**src/rtl/uart_pkg.sv**
```systemverilog
// Shared UART definitions: receiver state encoding and oversampling tick constants.
package uart_pkg;

    typedef enum logic [1:0] {
        IDLE  = 2'd0,
        START = 2'd1,
        DATA  = 2'd2,
        STOP  = 2'd3
    } uart_state_t;

    // Tick indices within a 16x-oversampled bit: middle of the start bit, end of a full bit period.
    localparam int MID_TICK = 7;
    localparam int BIT_TICK = 15;

endpackage

```
**src/rtl/uart_rx_sync.sv**
```systemverilog
// Two-flop synchronizer for an asynchronous single-bit input, reset to a chosen level.
// Latency: 2 clk from an input edge to the output.
// Backpressure: none; the output follows the input every cycle.
module uart_rx_sync #(
    parameter logic RST_VAL = 1'b1
) (
    input  logic clk,
    input  logic i_rst,
    input  logic i_d,
    output logic o_q
);

    logic meta;

    always_ff @(posedge clk) begin
        if (i_rst) begin
            meta <= RST_VAL;
            o_q  <= RST_VAL;
        end else begin
            meta <= i_d;
            o_q  <= meta;
        end
    end

endmodule

```
**src/rtl/uart_rx.sv**
```systemverilog
// 8N1 UART receiver driven by a 16x oversampling tick; good bytes strobe o_rxDone, bad stop bits strobe o_frameErr.
// Latency: strobes are registered and assert one clk after the deciding stop-bit tick.
// Backpressure: none; each strobe lasts one clk and o_data holds until the next good frame.
module uart_rx
    import uart_pkg::*;
#(
    parameter int NB_DATA = 8,
    parameter int SB_TICK = 16,
    parameter int NB_TICK = 4
) (
    input  logic               clk,
    input  logic               i_rst,
    input  logic               i_tick,
    input  logic               i_rx,
    output logic [NB_DATA-1:0] o_data,
    output logic               o_rxDone,
    output logic               o_frameErr
);

    localparam int NB_CNT = (NB_DATA > 1) ? $clog2(NB_DATA) : 1;

    logic rx_s;

    uart_rx_sync #(
        .RST_VAL (1'b1)
    ) u_sync (
        .clk   (clk),
        .i_rst (i_rst),
        .i_d   (i_rx),
        .o_q   (rx_s)
    );

    uart_state_t        state_q, state_d;
    logic [NB_TICK-1:0] s_q, s_d;
    logic [NB_CNT-1:0]  n_q, n_d;
    logic [NB_DATA-1:0] b_q, b_d;
    logic [NB_DATA-1:0] data_q, data_d;
    logic               done_q, done_d;
    logic               err_q, err_d;

    always_ff @(posedge clk) begin
        if (i_rst) begin
            state_q <= IDLE;
            s_q     <= '0;
            n_q     <= '0;
            b_q     <= '0;
            data_q  <= '0;
            done_q  <= 1'b0;
            err_q   <= 1'b0;
        end else begin
            state_q <= state_d;
            s_q     <= s_d;
            n_q     <= n_d;
            b_q     <= b_d;
            data_q  <= data_d;
            done_q  <= done_d;
            err_q   <= err_d;
        end
    end

    always_comb begin
        state_d = state_q;
        s_d     = s_q;
        n_d     = n_q;
        b_d     = b_q;
        data_d  = data_q;
        done_d  = 1'b0;
        err_d   = 1'b0;

        case (state_q)
            IDLE: begin
                // Leave on the falling edge itself; tick phase is irrelevant here.
                if (!rx_s) begin
                    s_d     = '0;
                    state_d = START;
                end
            end
            START: begin
                if (i_tick) begin
                    if (s_q == NB_TICK'(MID_TICK)) begin
                        if (!rx_s) begin
                            s_d     = '0;
                            n_d     = '0;
                            state_d = DATA;
                        end else begin
                            state_d = IDLE;
                        end
                    end else begin
                        s_d = s_q + 1'b1;
                    end
                end
            end
            DATA: begin
                if (i_tick) begin
                    if (s_q == NB_TICK'(BIT_TICK)) begin
                        s_d = '0;
                        b_d = {rx_s, b_q[NB_DATA-1:1]};
                        if (n_q == NB_CNT'(NB_DATA - 1)) begin
                            state_d = STOP;
                        end else begin
                            n_d = n_q + 1'b1;
                        end
                    end else begin
                        s_d = s_q + 1'b1;
                    end
                end
            end
            STOP: begin
                if (i_tick) begin
                    if (s_q == NB_TICK'(SB_TICK - 1)) begin
                        if (rx_s) begin
                            data_d = b_q;
                            done_d = 1'b1;
                        end else begin
                            err_d  = 1'b1;
                        end
                        state_d = IDLE;
                    end else begin
                        s_d = s_q + 1'b1;
                    end
                end
            end
            default: state_d = IDLE;
        endcase
    end

    assign o_data     = data_q;
    assign o_rxDone   = done_q;
    assign o_frameErr = err_q;

endmodule
```
**config.mk**
```make
export PLATFORM = asap7
export DESIGN_NAME = uart_rx
export DESIGN_NICKNAME = d
export VERILOG_FILES = /design/src/rtl/uart_pkg.sv /design/src/rtl/uart_rx_sync.sv /design/src/rtl/uart_rx.sv
export SDC_FILE = /design/constraint.sdc
export NUM_CORES = 1
export LEC_CHECK = 0
export BUFFER_PORTS_ARGS = -buffer_cell BUFx2_ASAP7_75t_R
export CORE_MARGIN = 1.5
export CORE_UTILIZATION = 40
export CORNER = WC
export CTS_CLUSTER_SIZE = 28
export DETAILED_ROUTE_END_ITERATION = 12
export RECOVER_POWER = 50
export SYNTH_ARGS = -nofsm -noshare
export SYNTH_HDL_FRONTEND = slang
export SYNTH_SLANG_ARGS = --single-unit
```
**constraint.sdc**
```tcl
# times in ps, capacitances in fF
create_clock -name clk -period 520 [get_ports clk]
set_clock_uncertainty 10 [all_clocks]
set_input_delay 52 -clock clk [delete_from_list [all_inputs] [get_ports clk]]
set_output_delay 52 -clock clk [all_outputs]
set_load 10 [all_outputs]
```
==> summary.md, run 1 <==
| Metric | Value |
|---|---|
| Yosys warns | `1` |
| Critical path type | `flop to flop` |
| Routed WL | `348 um` |
| Max Cap Viol | `0` |
| I/O pin total | `14` |
| FF+latch count, synth | `29` |
| Tmin final | `462 ps` |
| GR Layer Usage M4 | `0.0191` |
| Clock sinks | `29` |
| Longest Clk Path Bufs | `2` |
| Compound-Gate Fraction of Synth Area | `0.203` |
| Slew @ Worst Pin | `197 ps` |
| Die width | `10.6 um` |
| Max Slew Vio Count | `0` |
| Crit path largest cell delay | `110 ps` |
| Synth Instances | `188` |
| Critical-path cell list | `OR4x1 > OR2x2 > OR3x1 > NAND2x1 > OA211x2` |
| Ant. Diodes | `0` |
| Mean Syn Cell Area | `0.123 um^2` |
| CP arrival | `505 ps` |
| Final setup viols | `0` |
| Clock transition at the registers of the reported paths | `49 ps` |
| Simple-Gate Fraction of Synth Area | `0.234` |
| Nature of the critical path startpoint | `flop` |
| Via/cell ratio | `5.91` |
| GRT Resource Usage Total | `0.0409` |
| Leakage | `316 nW` |
| Adder-Cell Fraction of Synth Area | `0` |
| Hold crit path type | `primary input to flop` |
| Crit path capture type | `flop` |
| Global-route wire length before repair | `593 um` |
| Post-CTS Setup Inserts | `0` |
| R2R Path Start | `s_q[2]$_SDFFE_PP0P_` |
| Net Sw Frac | `0.203` |
| Xor and xnor area share after synthesis | `0` |
| Clock power share | `0.480` |
| PwrDens | `4710 mW/mm^2` |
| Seq/Total Area, Yosys | `0.365` |
| Sequential power share | `0.464` |
| Layout Nets | `188` |
| Mapped Area | `23.2 um^2` |
| Worst Path Max Fanout | `16` |
| Net Sw Power | `23.1 uW` |
| M3 usage | `0.0744` |
| Final hold violation count | `0` |
| Routed Antenna Nets | `0` |
| Main combinational cell family by area after synthesis | `simple AND/OR/NAND/NOR gates` |
| Root Buffer | `BUFx2` |
| Slew HR | `0.385` |
| RSZ-0062 raised after global routing | `false` |
| VDD IR max | `0.00105 V` |
| Share of post-route cells with drive strength above 1 | `0.335` |
| Logic pwr share | `0.057` |
| Drt drc | `0` |
| Hold buffer count at CTS | `2` |
| Hold path start | `i_tick` |
| Routed len/inst | `1.46 um` |
| Final HPWL DP | `249 um` |
| Post-layout total power | `113 uW` |
| Worst-Skew Late Latency | `74 ps` |
| Port Buf Inserts | `13` |
| Largest net degree at the start of global routing | `23` |
| Cell Rows | `27` |
| GRT Max-Usage Layer | `M2` |
| Die ar. | `113 um^2` |
| Number of global-route vias before repair | `1316` |
| Worst Path Required | `563 ps` |
| DIE HEIGHT | `10.6 um` |
| Count of cell types in the netlist | `25` |
| Initial Util | `0.421` |
| Overflow after GRT | `0` |
| Area delta synth->final | `3.77%` |
| Fmax | `2160 MHz` |
| CTS resizes | `0` |
| First-pass DRT Iterations | `2` |
| CP startpoint | `s_q[2]$_SDFFE_PP0P_` |
| Iteration-0 DRC Markers | `31` |
| TritonCTS clock tree | `done` |
| CTS buffer count | `5` |
| Vias after detailed routing | `1412` |
| GR Layer Usage M2 | `0.0967` |
| Status | `finished clean` |
| Syn_nets | `192` |
| Slowest stage cell, crit path | `DFFHQNx1` |
| Period utilisation layout | `0.889` |
| RD Place Congestion | `0.491` |
| Int Power | `89.9 uW` |
| Setup TNS | `0 ps` |
| R2R Setup Slk | `58 ps` |
| Core area | `55.1 um^2` |
| H-Tree Depth | `2` |
[cells in the final DEF (no fill, tap or decap)]
cell type	count
OR4x1	2
NAND2x1	19
OR5x1	1
AOI21x1	5
AOI221x1	1
BUFx2	25
OA211x2	19
NOR2x1	7
INVx1	28
DFFHQNx1	29
BUFx10	2
NAND3x1	1
OR2x2	4
AND2x2	4
OA21x2	7
AND4x1	1
AO221x1	2
AND3x1	4
AND5x1	2
AO21x1	8
BUFx24	1
NOR3x1	2
OR3x1	11
[worst max-delay path, delay by kind of cell, from the launching register on]
| kind | cells | cell delay (ps) |
|---|---|---|
| DFF | 1 | 110 |
| AOI/OAI and AO/OA | 1 | 46 |
| and+or+nand+nor | 4 | 273 |
[routing by layer]
metal	vias up	share of wire	wire length, um
M6	0	0	0
M2	757	0.46	160
M5	0	0.023	8
M3	48	0.45	155
M7	-	0	0
M1	596	-	-
M4	11	0.063	22
[logic make-up after synthesis]
group                  Yosys count
buffers and inverters           59
AND/OR/NAND/NOR                 58
flip-flops                      29
AO/OA/AOI/OAI                   42
[final timing paths]
kind	to	cells after the start
worst max register to register	b_q[1]$_SDFFE_PP0P_	5
worst min-delay path	o_frameErr$_SDFF_PP0_	2
worst min register to register	u_sync.o_q$_SDFF_PP1_	1
worst max-delay path	b_q[1]$_SDFFE_PP0P_	5
[layout make-up]
class,count,area (um^2)
clock buffers,8,1.21
repair buffers,20,1.46
flip-flops and latches,29,8.46
inverters,28,1.22
multi-input cells,100,10.1
well taps,54,1.57
fillers,267,31.1
[stage by stage]
step | hold slack [ps] | instance area (um^2) | std cells | utilization | worst slack (ps)
after floorplan | 57.4 | 23.2 | 188 | - | 69.1
after global placement | 58.1 | 22.7 | 229 | 0.412 | 74.9
after detailed placement | 58.6 | 22.7 | 229 | 0.412 | 69.0
after CTS | 15.3 | 24.1 | 239 | 0.437 | 57.1
after global routing | 12.6 | 24.1 | 239 | 0.437 | 36.4
final | 15.8 | 24.1 | 239 | 0.437 | 57.6
[cell usage after synthesis]
library cell,number,area [um^2]
AND2x2,4,0.350
AND3x1,4,0.350
AND4x1,1,0.102
AND5x1,2,0.233
AO21x1,8,0.700
AO221x1,2,0.292
AOI21x1,5,0.583
AOI221x1,1,0.204
BUFx12f,1,0.262
BUFx2,15,1.09
BUFx3,2,0.175
BUFx4f,2,0.233
BUFx6f,11,1.60
DFFHQNx1,29,8.46
INVx1,28,1.22
NAND2x1,19,1.66
NAND3x1,1,0.160
NOR2x1,7,0.612
NOR3x1,2,0.321
OA211x2,19,2.22
OA21x2,7,0.714
OR2x2,4,0.350
OR3x1,11,0.962
OR4x1,2,0.204
OR5x1,1,0.117
[sequential cells by signal (all words and copies together), names as in the netlist]
name / cells
o_frameErr: 1
u_sync.o_q: 1
n_q: 3
b_q: 8
o_data: 8
o_rxDone: 1
u_sync.meta: 1
s_q: 4
state_q: 2
[power by group through the flow]
stage,Combinational (mW),Clock (mW),Sequential [mW]
finish,0.00644,0.0543,0.0525
floorplan,0.00649,0,0.0547
detailed placement,0.00624,0,0.0548
global placement,0.00621,0,0.0548
CTS,0.00647,0.0550,0.0525
global route,0.00681,0.0566,0.0525
Note: power is estimated with default switching activity, not from simulation.
==> run 2, diff against run 1 <==
--- a/config.mk
+++ b/config.mk
@@ -5,7 +5,7 @@
 export SDC_FILE = /design/constraint.sdc
 export NUM_CORES = 1
 export LEC_CHECK = 0
-export BUFFER_PORTS_ARGS = -buffer_cell BUFx2_ASAP7_75t_R
+export BUFFER_PORTS_ARGS = -buffer_cell BUFx3_ASAP7_75t_R
 export CORE_MARGIN = 1.5
 export CORE_UTILIZATION = 40
 export CORNER = WC
==> summary.md, run 2 (synthesis gave the netlist of run 1 again) <==
| Metric | Value |
|---|---|
| Area delta synth->final | `1.38% (was 3.77%)` |
| Longest Clk Path Bufs | `2 (unchanged)` |
| Port Buf Inserts | `13 (unchanged)` |
| Max Cap Viol | `0 (unchanged)` |
| Final setup viols | `0 (unchanged)` |
| Worst Path Required | `562 ps (was 563 ps)` |
| Worst-Skew Late Latency | `74 ps (about the same)` |
| Multi-input logic area | `10.1 um^2 (unchanged)` |
| Drt drc | `0 (unchanged)` |
| Share of post-route cells with drive strength above 1 | `0.335 (unchanged)` |
| Root Buffer | `BUFx2 (unchanged)` |
| Clock sinks | `29 (unchanged)` |
| Clock transition at the registers of the reported paths | `46 ps (was 49 ps)` |
| Slew HR | `0.363 (was 0.385)` |
| Hold crit path type | `primary input to flop (unchanged)` |
| Setup TNS | `0 ps (unchanged)` |
| Iteration-0 DRC Markers | `28 (was 31)` |
| Die ar. | `113 um^2 (unchanged)` |
| Post-CTS Setup Inserts | `0 (unchanged)` |
| Largest net degree at the start of global routing | `23 (unchanged)` |
| Hold path cells | `2 (unchanged)` |
| Overflow after GRT | `0 (unchanged)` |
| Most frequent cells in the layout | `29 x DFFHQNx1, 28 x INVx1, 24 x BUFx2 (was 29 x DFFHQNx1, 28 x INVx1, 25 x BUFx2)` |
| DIE HEIGHT | `10.6 um (unchanged)` |
| Status | `finished clean (unchanged)` |
| Cell Rows | `27 (unchanged)` |
| Period utilisation layout | `0.900 (was 0.889)` |
| Final HPWL DP | `257 um (was 249 um)` |
| Non-Filler Instances | `239 (unchanged)` |
| Vias after detailed routing | `1443 (was 1412)` |
| Crit path capture type | `flop (unchanged)` |
| I/O pin total | `14 (unchanged)` |
| TritonCTS clock tree | `done (unchanged)` |
| Register-to-Register Path Depth | `5 (unchanged)` |
| Global-route wire length before repair | `605 um (was 593 um)` |
| Max Slew Vio Count | `0 (unchanged)` |
| Finished Cell Area | `23.5 um^2 (was 24.1 um^2)` |
| Worst Path Max Fanout | `16 (unchanged)` |
| RD Place Congestion | `0.491 (about the same)` |
| VDD IR max | `0.000878 V (was 0.00105 V)` |
| First-pass DRT Iterations | `2 (unchanged)` |
| Critical path type | `flop to flop (unchanged)` |
| Fillers | `283 (was 267)` |
| Routed WL | `353 um (was 348 um)` |
| FF/Latch Area | `8.46 um^2 (unchanged)` |
| Number of global-route vias before repair | `1311 (was 1316)` |
| Post-layout total power | `89.8 uW (was 113 uW)` |
| CTS resizes | `0 (unchanged)` |
| Hold buffer count at CTS | `2 (unchanged)` |
| Final hold violation count | `0 (unchanged)` |
| Placed Cells incl. Taps | `229 (unchanged)` |
| RSZ-0062 raised after global routing | `false (unchanged)` |
| Cell Area, Placed | `22.9 um^2 (was 22.7 um^2)` |
| Initial Util | `0.421 (unchanged)` |
| Ant. Diodes | `0 (unchanged)` |
| Layout Nets | `188 (unchanged)` |
| Via/cell ratio | `6.04 (was 5.91)` |
| Routed Antenna Nets | `0 (unchanged)` |
| Final hold slack | `10.9 ps (was 15.8 ps)` |
| PwrDens | `3820 mW/mm^2 (was 4710 mW/mm^2)` |
| Slew @ Worst Pin | `204 ps (was 197 ps)` |
| H-Tree Depth | `2 (unchanged)` |
| Nature of the critical path startpoint | `flop (unchanged)` |
| Commonest non-fill, non-tap cell in the layout | `DFFHQNx1 (unchanged)` |
| GRT Resource Usage Total | `0.0415 (was 0.0409)` |
| Routed len/inst | `1.48 um (was 1.46 um)` |
| Tmin final | `468 ps (was 462 ps)` |
| Leakage | `302 nW (was 316 nW)` |
| CP arrival | `510 ps (was 505 ps)` |
| Core area | `55.1 um^2 (unchanged)` |
| Die width | `10.6 um (unchanged)` |
| CTS buffer count | `5 (unchanged)` |
| Fmax | `2140 MHz (was 2160 MHz)` |
run 2: changes by cell type in the layout (fill, tap and decap cells not counted):
cell / before / now
BUFx10: 2 / 0
BUFx3: 0 / 2
BUFx2: 25 / 24
BUFx24: 1 / 0
BUFx4f: 0 / 1
INVx3: 0 / 1
run 2: final cells by class:
cell class,instances,share of cell area
multi-input combinational,100,0.431
timing repair buffer,20,0.0633
inverter,28,0.0521
clock inverter,1,0.00310
tap,54,0.0670
sequential,29,0.360
clock buffer,7,0.0236
run 2: final timing paths:
kind	slack, ps	from	to
setup / recovery	52	s_q[2]$_SDFFE_PP0P_	b_q[4]$_SDFFE_PP0P_
hold / removal	11	i_tick	o_frameErr$_SDFF_PP0_
setup reg to reg	52	s_q[2]$_SDFFE_PP0P_	b_q[4]$_SDFFE_PP0P_
hold reg to reg	58	u_sync.meta$_SDFF_PP1_	u_sync.o_q$_SDFF_PP1_
run 2: power breakdown:
group	internal (mW)	switching [mW]
Combinational	0.00259	0.00373
Sequential	0.0521	0.000305
Clock	0.0125	0.0183
Total	0.0672	0.0223
run 2: routing by layer:
layer  wire (um)  up-vias  track usage  part of all wire
M7             0        -            0                 0
M2           168      782        0.103              0.48
M6             0        0            0                 0
M1             -      596            -                 -
M4            18       12       0.0166             0.051
M5             7        0       0.0104             0.020
M3           159       53       0.0727              0.45
run 2: stage by stage:
stage	utilization	worst slack (ps)
6_report	0.426	52.1
5_1_grt	0.426	36.8
4_1_cts	0.429	56.3
3_5_place_dp	0.415	64.9
3_3_place_gp	0.415	74.5
2_1_floorplan	-	69.1
run 2: critical path, stage by stage, from the launching register on:
cell and delay [ps]:
DFFHQNx1 109, OR4x1 77, OR2x2 49, OR3x1 111
NAND2x1 39, OA211x2 45
==> run 3, diff against run 2 <==
--- a/config.mk
+++ b/config.mk
@@ -11,7 +11,10 @@
 export CORNER = WC
 export CTS_CLUSTER_SIZE = 28
 export DETAILED_ROUTE_END_ITERATION = 12
+export GPL_TIMING_DRIVEN = 0
 export RECOVER_POWER = 50
 export SYNTH_ARGS = -nofsm -noshare
 export SYNTH_HDL_FRONTEND = slang
+export SYNTH_HIERARCHICAL = 1
+export SYNTH_MINIMUM_KEEP_SIZE = 0
 export SYNTH_SLANG_ARGS = --single-unit
==> summary.md, run 3 <==
| Metric | Value |
|---|---|
| Status | `finished clean (unchanged)` |
| Syn_nets | `181 (was 192)` |
| Routed len/inst | `1.39 um (was 1.48 um)` |
| Count of cell types in the netlist | `29 (was 25)` |
| Ant. Diodes | `0 (unchanged)` |
| Seq/Total Area, Yosys | `0.369 (was 0.365)` |
| Worst Path Required | `566 ps (was 562 ps)` |
| Root Buffer | `BUFx2 (unchanged)` |
| Max Slew Vio Count | `0 (unchanged)` |
| Number of global-route vias before repair | `1415 (was 1311)` |
| Nature of the critical path startpoint | `flop (unchanged)` |
| TritonCTS clock tree | `done (unchanged)` |
| FF/Latch Area | `8.46 um^2 (unchanged)` |
| Commonest non-fill, non-tap cell in the layout | `INVx1 (was DFFHQNx1)` |
| RD Place Congestion | `0.505 (was 0.491)` |
| PwrDens | `3350 mW/mm^2 (was 3820 mW/mm^2)` |
| Drt drc | `0 (unchanged)` |
| Mean Syn Cell Area | `0.129 um^2 (was 0.123 um^2)` |
| Via/cell ratio | `5.66 (was 6.04)` |
| Share of the synthesized area in the top cell type | `0.369 (was 0.365)` |
| DR WL M3 | `166 um (was 159 um)` |
| Routed Antenna Nets | `0 (unchanged)` |
| Post-layout total power | `87.6 uW (was 89.8 uW)` |
| Global-route wire length before repair | `613 um (was 605 um)` |
| Tmin final | `480 ps (was 468 ps)` |
| FF+latch count, synth | `29 (unchanged)` |
| Worst Path Max Fanout | `10 (was 16)` |
| Port Buf Inserts | `13 (unchanged)` |
| M2 Wirelength | `150 um (was 168 um)` |
| Hold path start | `i_rst (was i_tick)` |
| CP arrival | `526 ps (was 510 ps)` |
| I/O pin total | `14 (unchanged)` |
| Mapped Area | `22.9 um^2 (was 23.2 um^2)` |
| Top post-synthesis cells by count | `30 x INVx1, 29 x DFFHQNx1, 20 x OA211x2, 18 x NAND2x1, 17 x BUFx6f (was 29 x DFFHQNx1, 28 x INVx1, 19 x NAND2x1, 19 x OA211x2, 15 x BUFx2)` |
| Most common cell in the netlist | `INVx1 (was DFFHQNx1)` |
| First-pass DRT Iterations | `3 (was 2)` |
| Leakage | `430 nW (was 302 nW)` |
| Pre-CTS setup slack | `60.8 ps (was 64.9 ps)` |
| Clock sinks | `29 (unchanged)` |
| Most frequent cells in the layout | `30 x INVx1, 29 x DFFHQNx1, 26 x BUFx2 (was 29 x DFFHQNx1, 28 x INVx1, 24 x BUFx2)` |
| Layout Nets | `203 (was 188)` |
| Overflow after GRT | `0 (unchanged)` |
| Longest Clk Path Bufs | `2 (unchanged)` |
| Vias after detailed routing | `1438 (was 1443)` |
| Area delta synth->final | `14.2% (was 1.38%)` |
| Routed WL | `353 um (unchanged)` |
| Multi-input logic area | `9.52 um^2 (was 10.1 um^2)` |
| Period utilisation layout | `0.923 (was 0.900)` |
| Share of post-route cells with drive strength above 1 | `0.445 (was 0.335)` |
| Worst-Skew Late Latency | `74 ps (about the same)` |
| Final hold slack | `18.8 ps (was 10.9 ps)` |
| Cell Area, Placed | `25.6 um^2 (was 22.9 um^2)` |
| CTS buffer count | `5 (unchanged)` |
| Slew @ Worst Pin | `92.6 ps (was 204 ps)` |
| Main combinational cell family by area after synthesis | `simple AND/OR/NAND/NOR gates (unchanged)` |
| Crit path capture type | `flop (unchanged)` |
| Xor and xnor area share after synthesis | `0.00700 (was 0)` |
| Compound-Gate Fraction of Synth Area | `0.174 (was 0.203)` |
| DIE HEIGHT | `10.6 um (about the same)` |
| R2R Path Start | `s_q[1]$_SDFFE_PP0P_ (was s_q[2]$_SDFFE_PP0P_)` |
| CP startpoint | `s_q[1]$_SDFFE_PP0P_ (was s_q[2]$_SDFFE_PP0P_)` |
| Final setup viols | `0 (unchanged)` |
| Initial Util | `0.419 (was 0.421)` |
| Setup TNS | `0 ps (unchanged)` |
| Max Cap Viol | `0 (unchanged)` |
| Slew HR | `0.711 (was 0.363)` |
| Cell Rows | `27 (unchanged)` |
| Leading area contributor after synthesis | `DFFHQNx1 (unchanged)` |
| Final HPWL DP | `269 um (was 257 um)` |
| Asr flop ratio synth | `0 (unchanged)` |
| Adder-Cell Fraction of Synth Area | `0 (unchanged)` |
| H-Tree Depth | `2 (unchanged)` |
| Finished Cell Area | `26.2 um^2 (was 23.5 um^2)` |
| Core area | `54.7 um^2 (was 55.1 um^2)` |
| Setup ws final | `40.2 ps (was 52.1 ps)` |
| VDD IR max | `0.000697 V (was 0.000878 V)` |
| Die width | `10.6 um (about the same)` |
| RSZ-0062 raised after global routing | `false (unchanged)` |
| CTS resizes | `0 (unchanged)` |
| Critical path type | `flop to flop (unchanged)` |
| Fmax | `2080 MHz (was 2140 MHz)` |
| Top layer in use | `M5 (unchanged)` |
| Largest net degree at the start of global routing | `11 (was 23)` |
| Clock transition at the registers of the reported paths | `44 ps (was 46 ps)` |
| Hold crit path type | `primary input to flop (unchanged)` |
| Die ar. | `112 um^2 (was 113 um^2)` |
| GRT Resource Usage Total | `0.0423 (was 0.0415)` |
| Iteration-0 DRC Markers | `46 (was 28)` |
| Synth top area cells | `DFFHQNx1 37%, BUFx6f 11%, OA211x2 10% (was DFFHQNx1 36%, OA211x2 9.6%, NAND2x1 7.2%)` |
| Fillers | `305 (was 283)` |
| Final hold violation count | `0 (unchanged)` |
| Yosys warns | `33 (was 1)` |
| Ys flop type | `DFFHQNx1 (unchanged)` |
| Synth Instances | `177 (was 188)` |
| Simple-Gate Fraction of Synth Area | `0.234 (about the same)` |
| M4 WL | `26 um (was 18 um)` |
## run 3: cell types whose count changed in the layout (fill, tap and decap cells not counted), moves of 3 or more
cell	delta
OR5x2	+3
AOI21x1	-3
AND3x1	-3
AND4x1	+4
OR3x1	-7
OA21x2	-3
BUFx6f	+16
## run 3: final timing paths
kind	to	cells past startpoint	slack, ps
max reg2reg	b_q[5]$_SDFFE_PP0P_	7	40
min	u_sync/o_q$_SDFF_PP1_	4	19
max	b_q[5]$_SDFFE_PP0P_	7	40
min reg2reg	u_sync/o_q$_SDFF_PP1_	1	64
## run 3: through the flow
step / utilization / instances
2_1_floorplan: - / 177
3_3_place_gp: 0.468 / 244
3_5_place_dp: 0.468 / 244
4_1_cts: 0.482 / 254
5_1_grt: 0.478 / 254
6_report: 0.478 / 254
## run 3: repair_timing
action,in CTS,in global routing
hold buffers,2,0
endpoints found under the hold margin,2,0
setup buffers,0,0
## run 3: kinds of logic (layout without fill, tap and decap cells)
| logic type | count (synthesis) | in the layout |
|---|---|---|
| AOI/OAI and AO/OA | 36 | 36 |
| and+or+nand+nor | 54 | 54 |
| DFF | 29 | 29 |
| buffers and inverters | 57 | 80 |
| xor gates and xnor gates | 1 | 1 |
## run 3: critical path: stages, from the launching register on
cell and delay [ps]:
DFFHQNx1 119, OR4x2 97, OR4x1 64, BUFx2 51, BUFx12f 39, NAND2x1 14
OA211x2 43, BUFx6f 24
## run 3: cell type report
class / instances / area share
Inverter: 31 / 0.0524
Clock inverter: 1 / 0.00279
Clock buffer: 7 / 0.0212
Timing Repair Buffer: 15 / 0.0429
Sequential cell: 29 / 0.323
Multi-Input combinational cell: 91 / 0.364
Tap cell: 54 / 0.0602
Buffer: 26 / 0.133
## run 3: routing by layer
| layer | vias to the layer above | track usage |
|---|---|---|
| M6 | 0 | 0 |
| M2 | 747 | 0.0943 |
| M3 | 63 | 0.0814 |
| M4 | 11 | 0.0156 |
| M7 | - | 0 |
| M1 | 617 | - |
| M5 | 0 | 0.0139 |
## run 3: power by group
group	internal (mW)	switching, mW
registers	0.0520	0.000283
logic	0.00223	0.00272
clock network	0.0124	0.0176
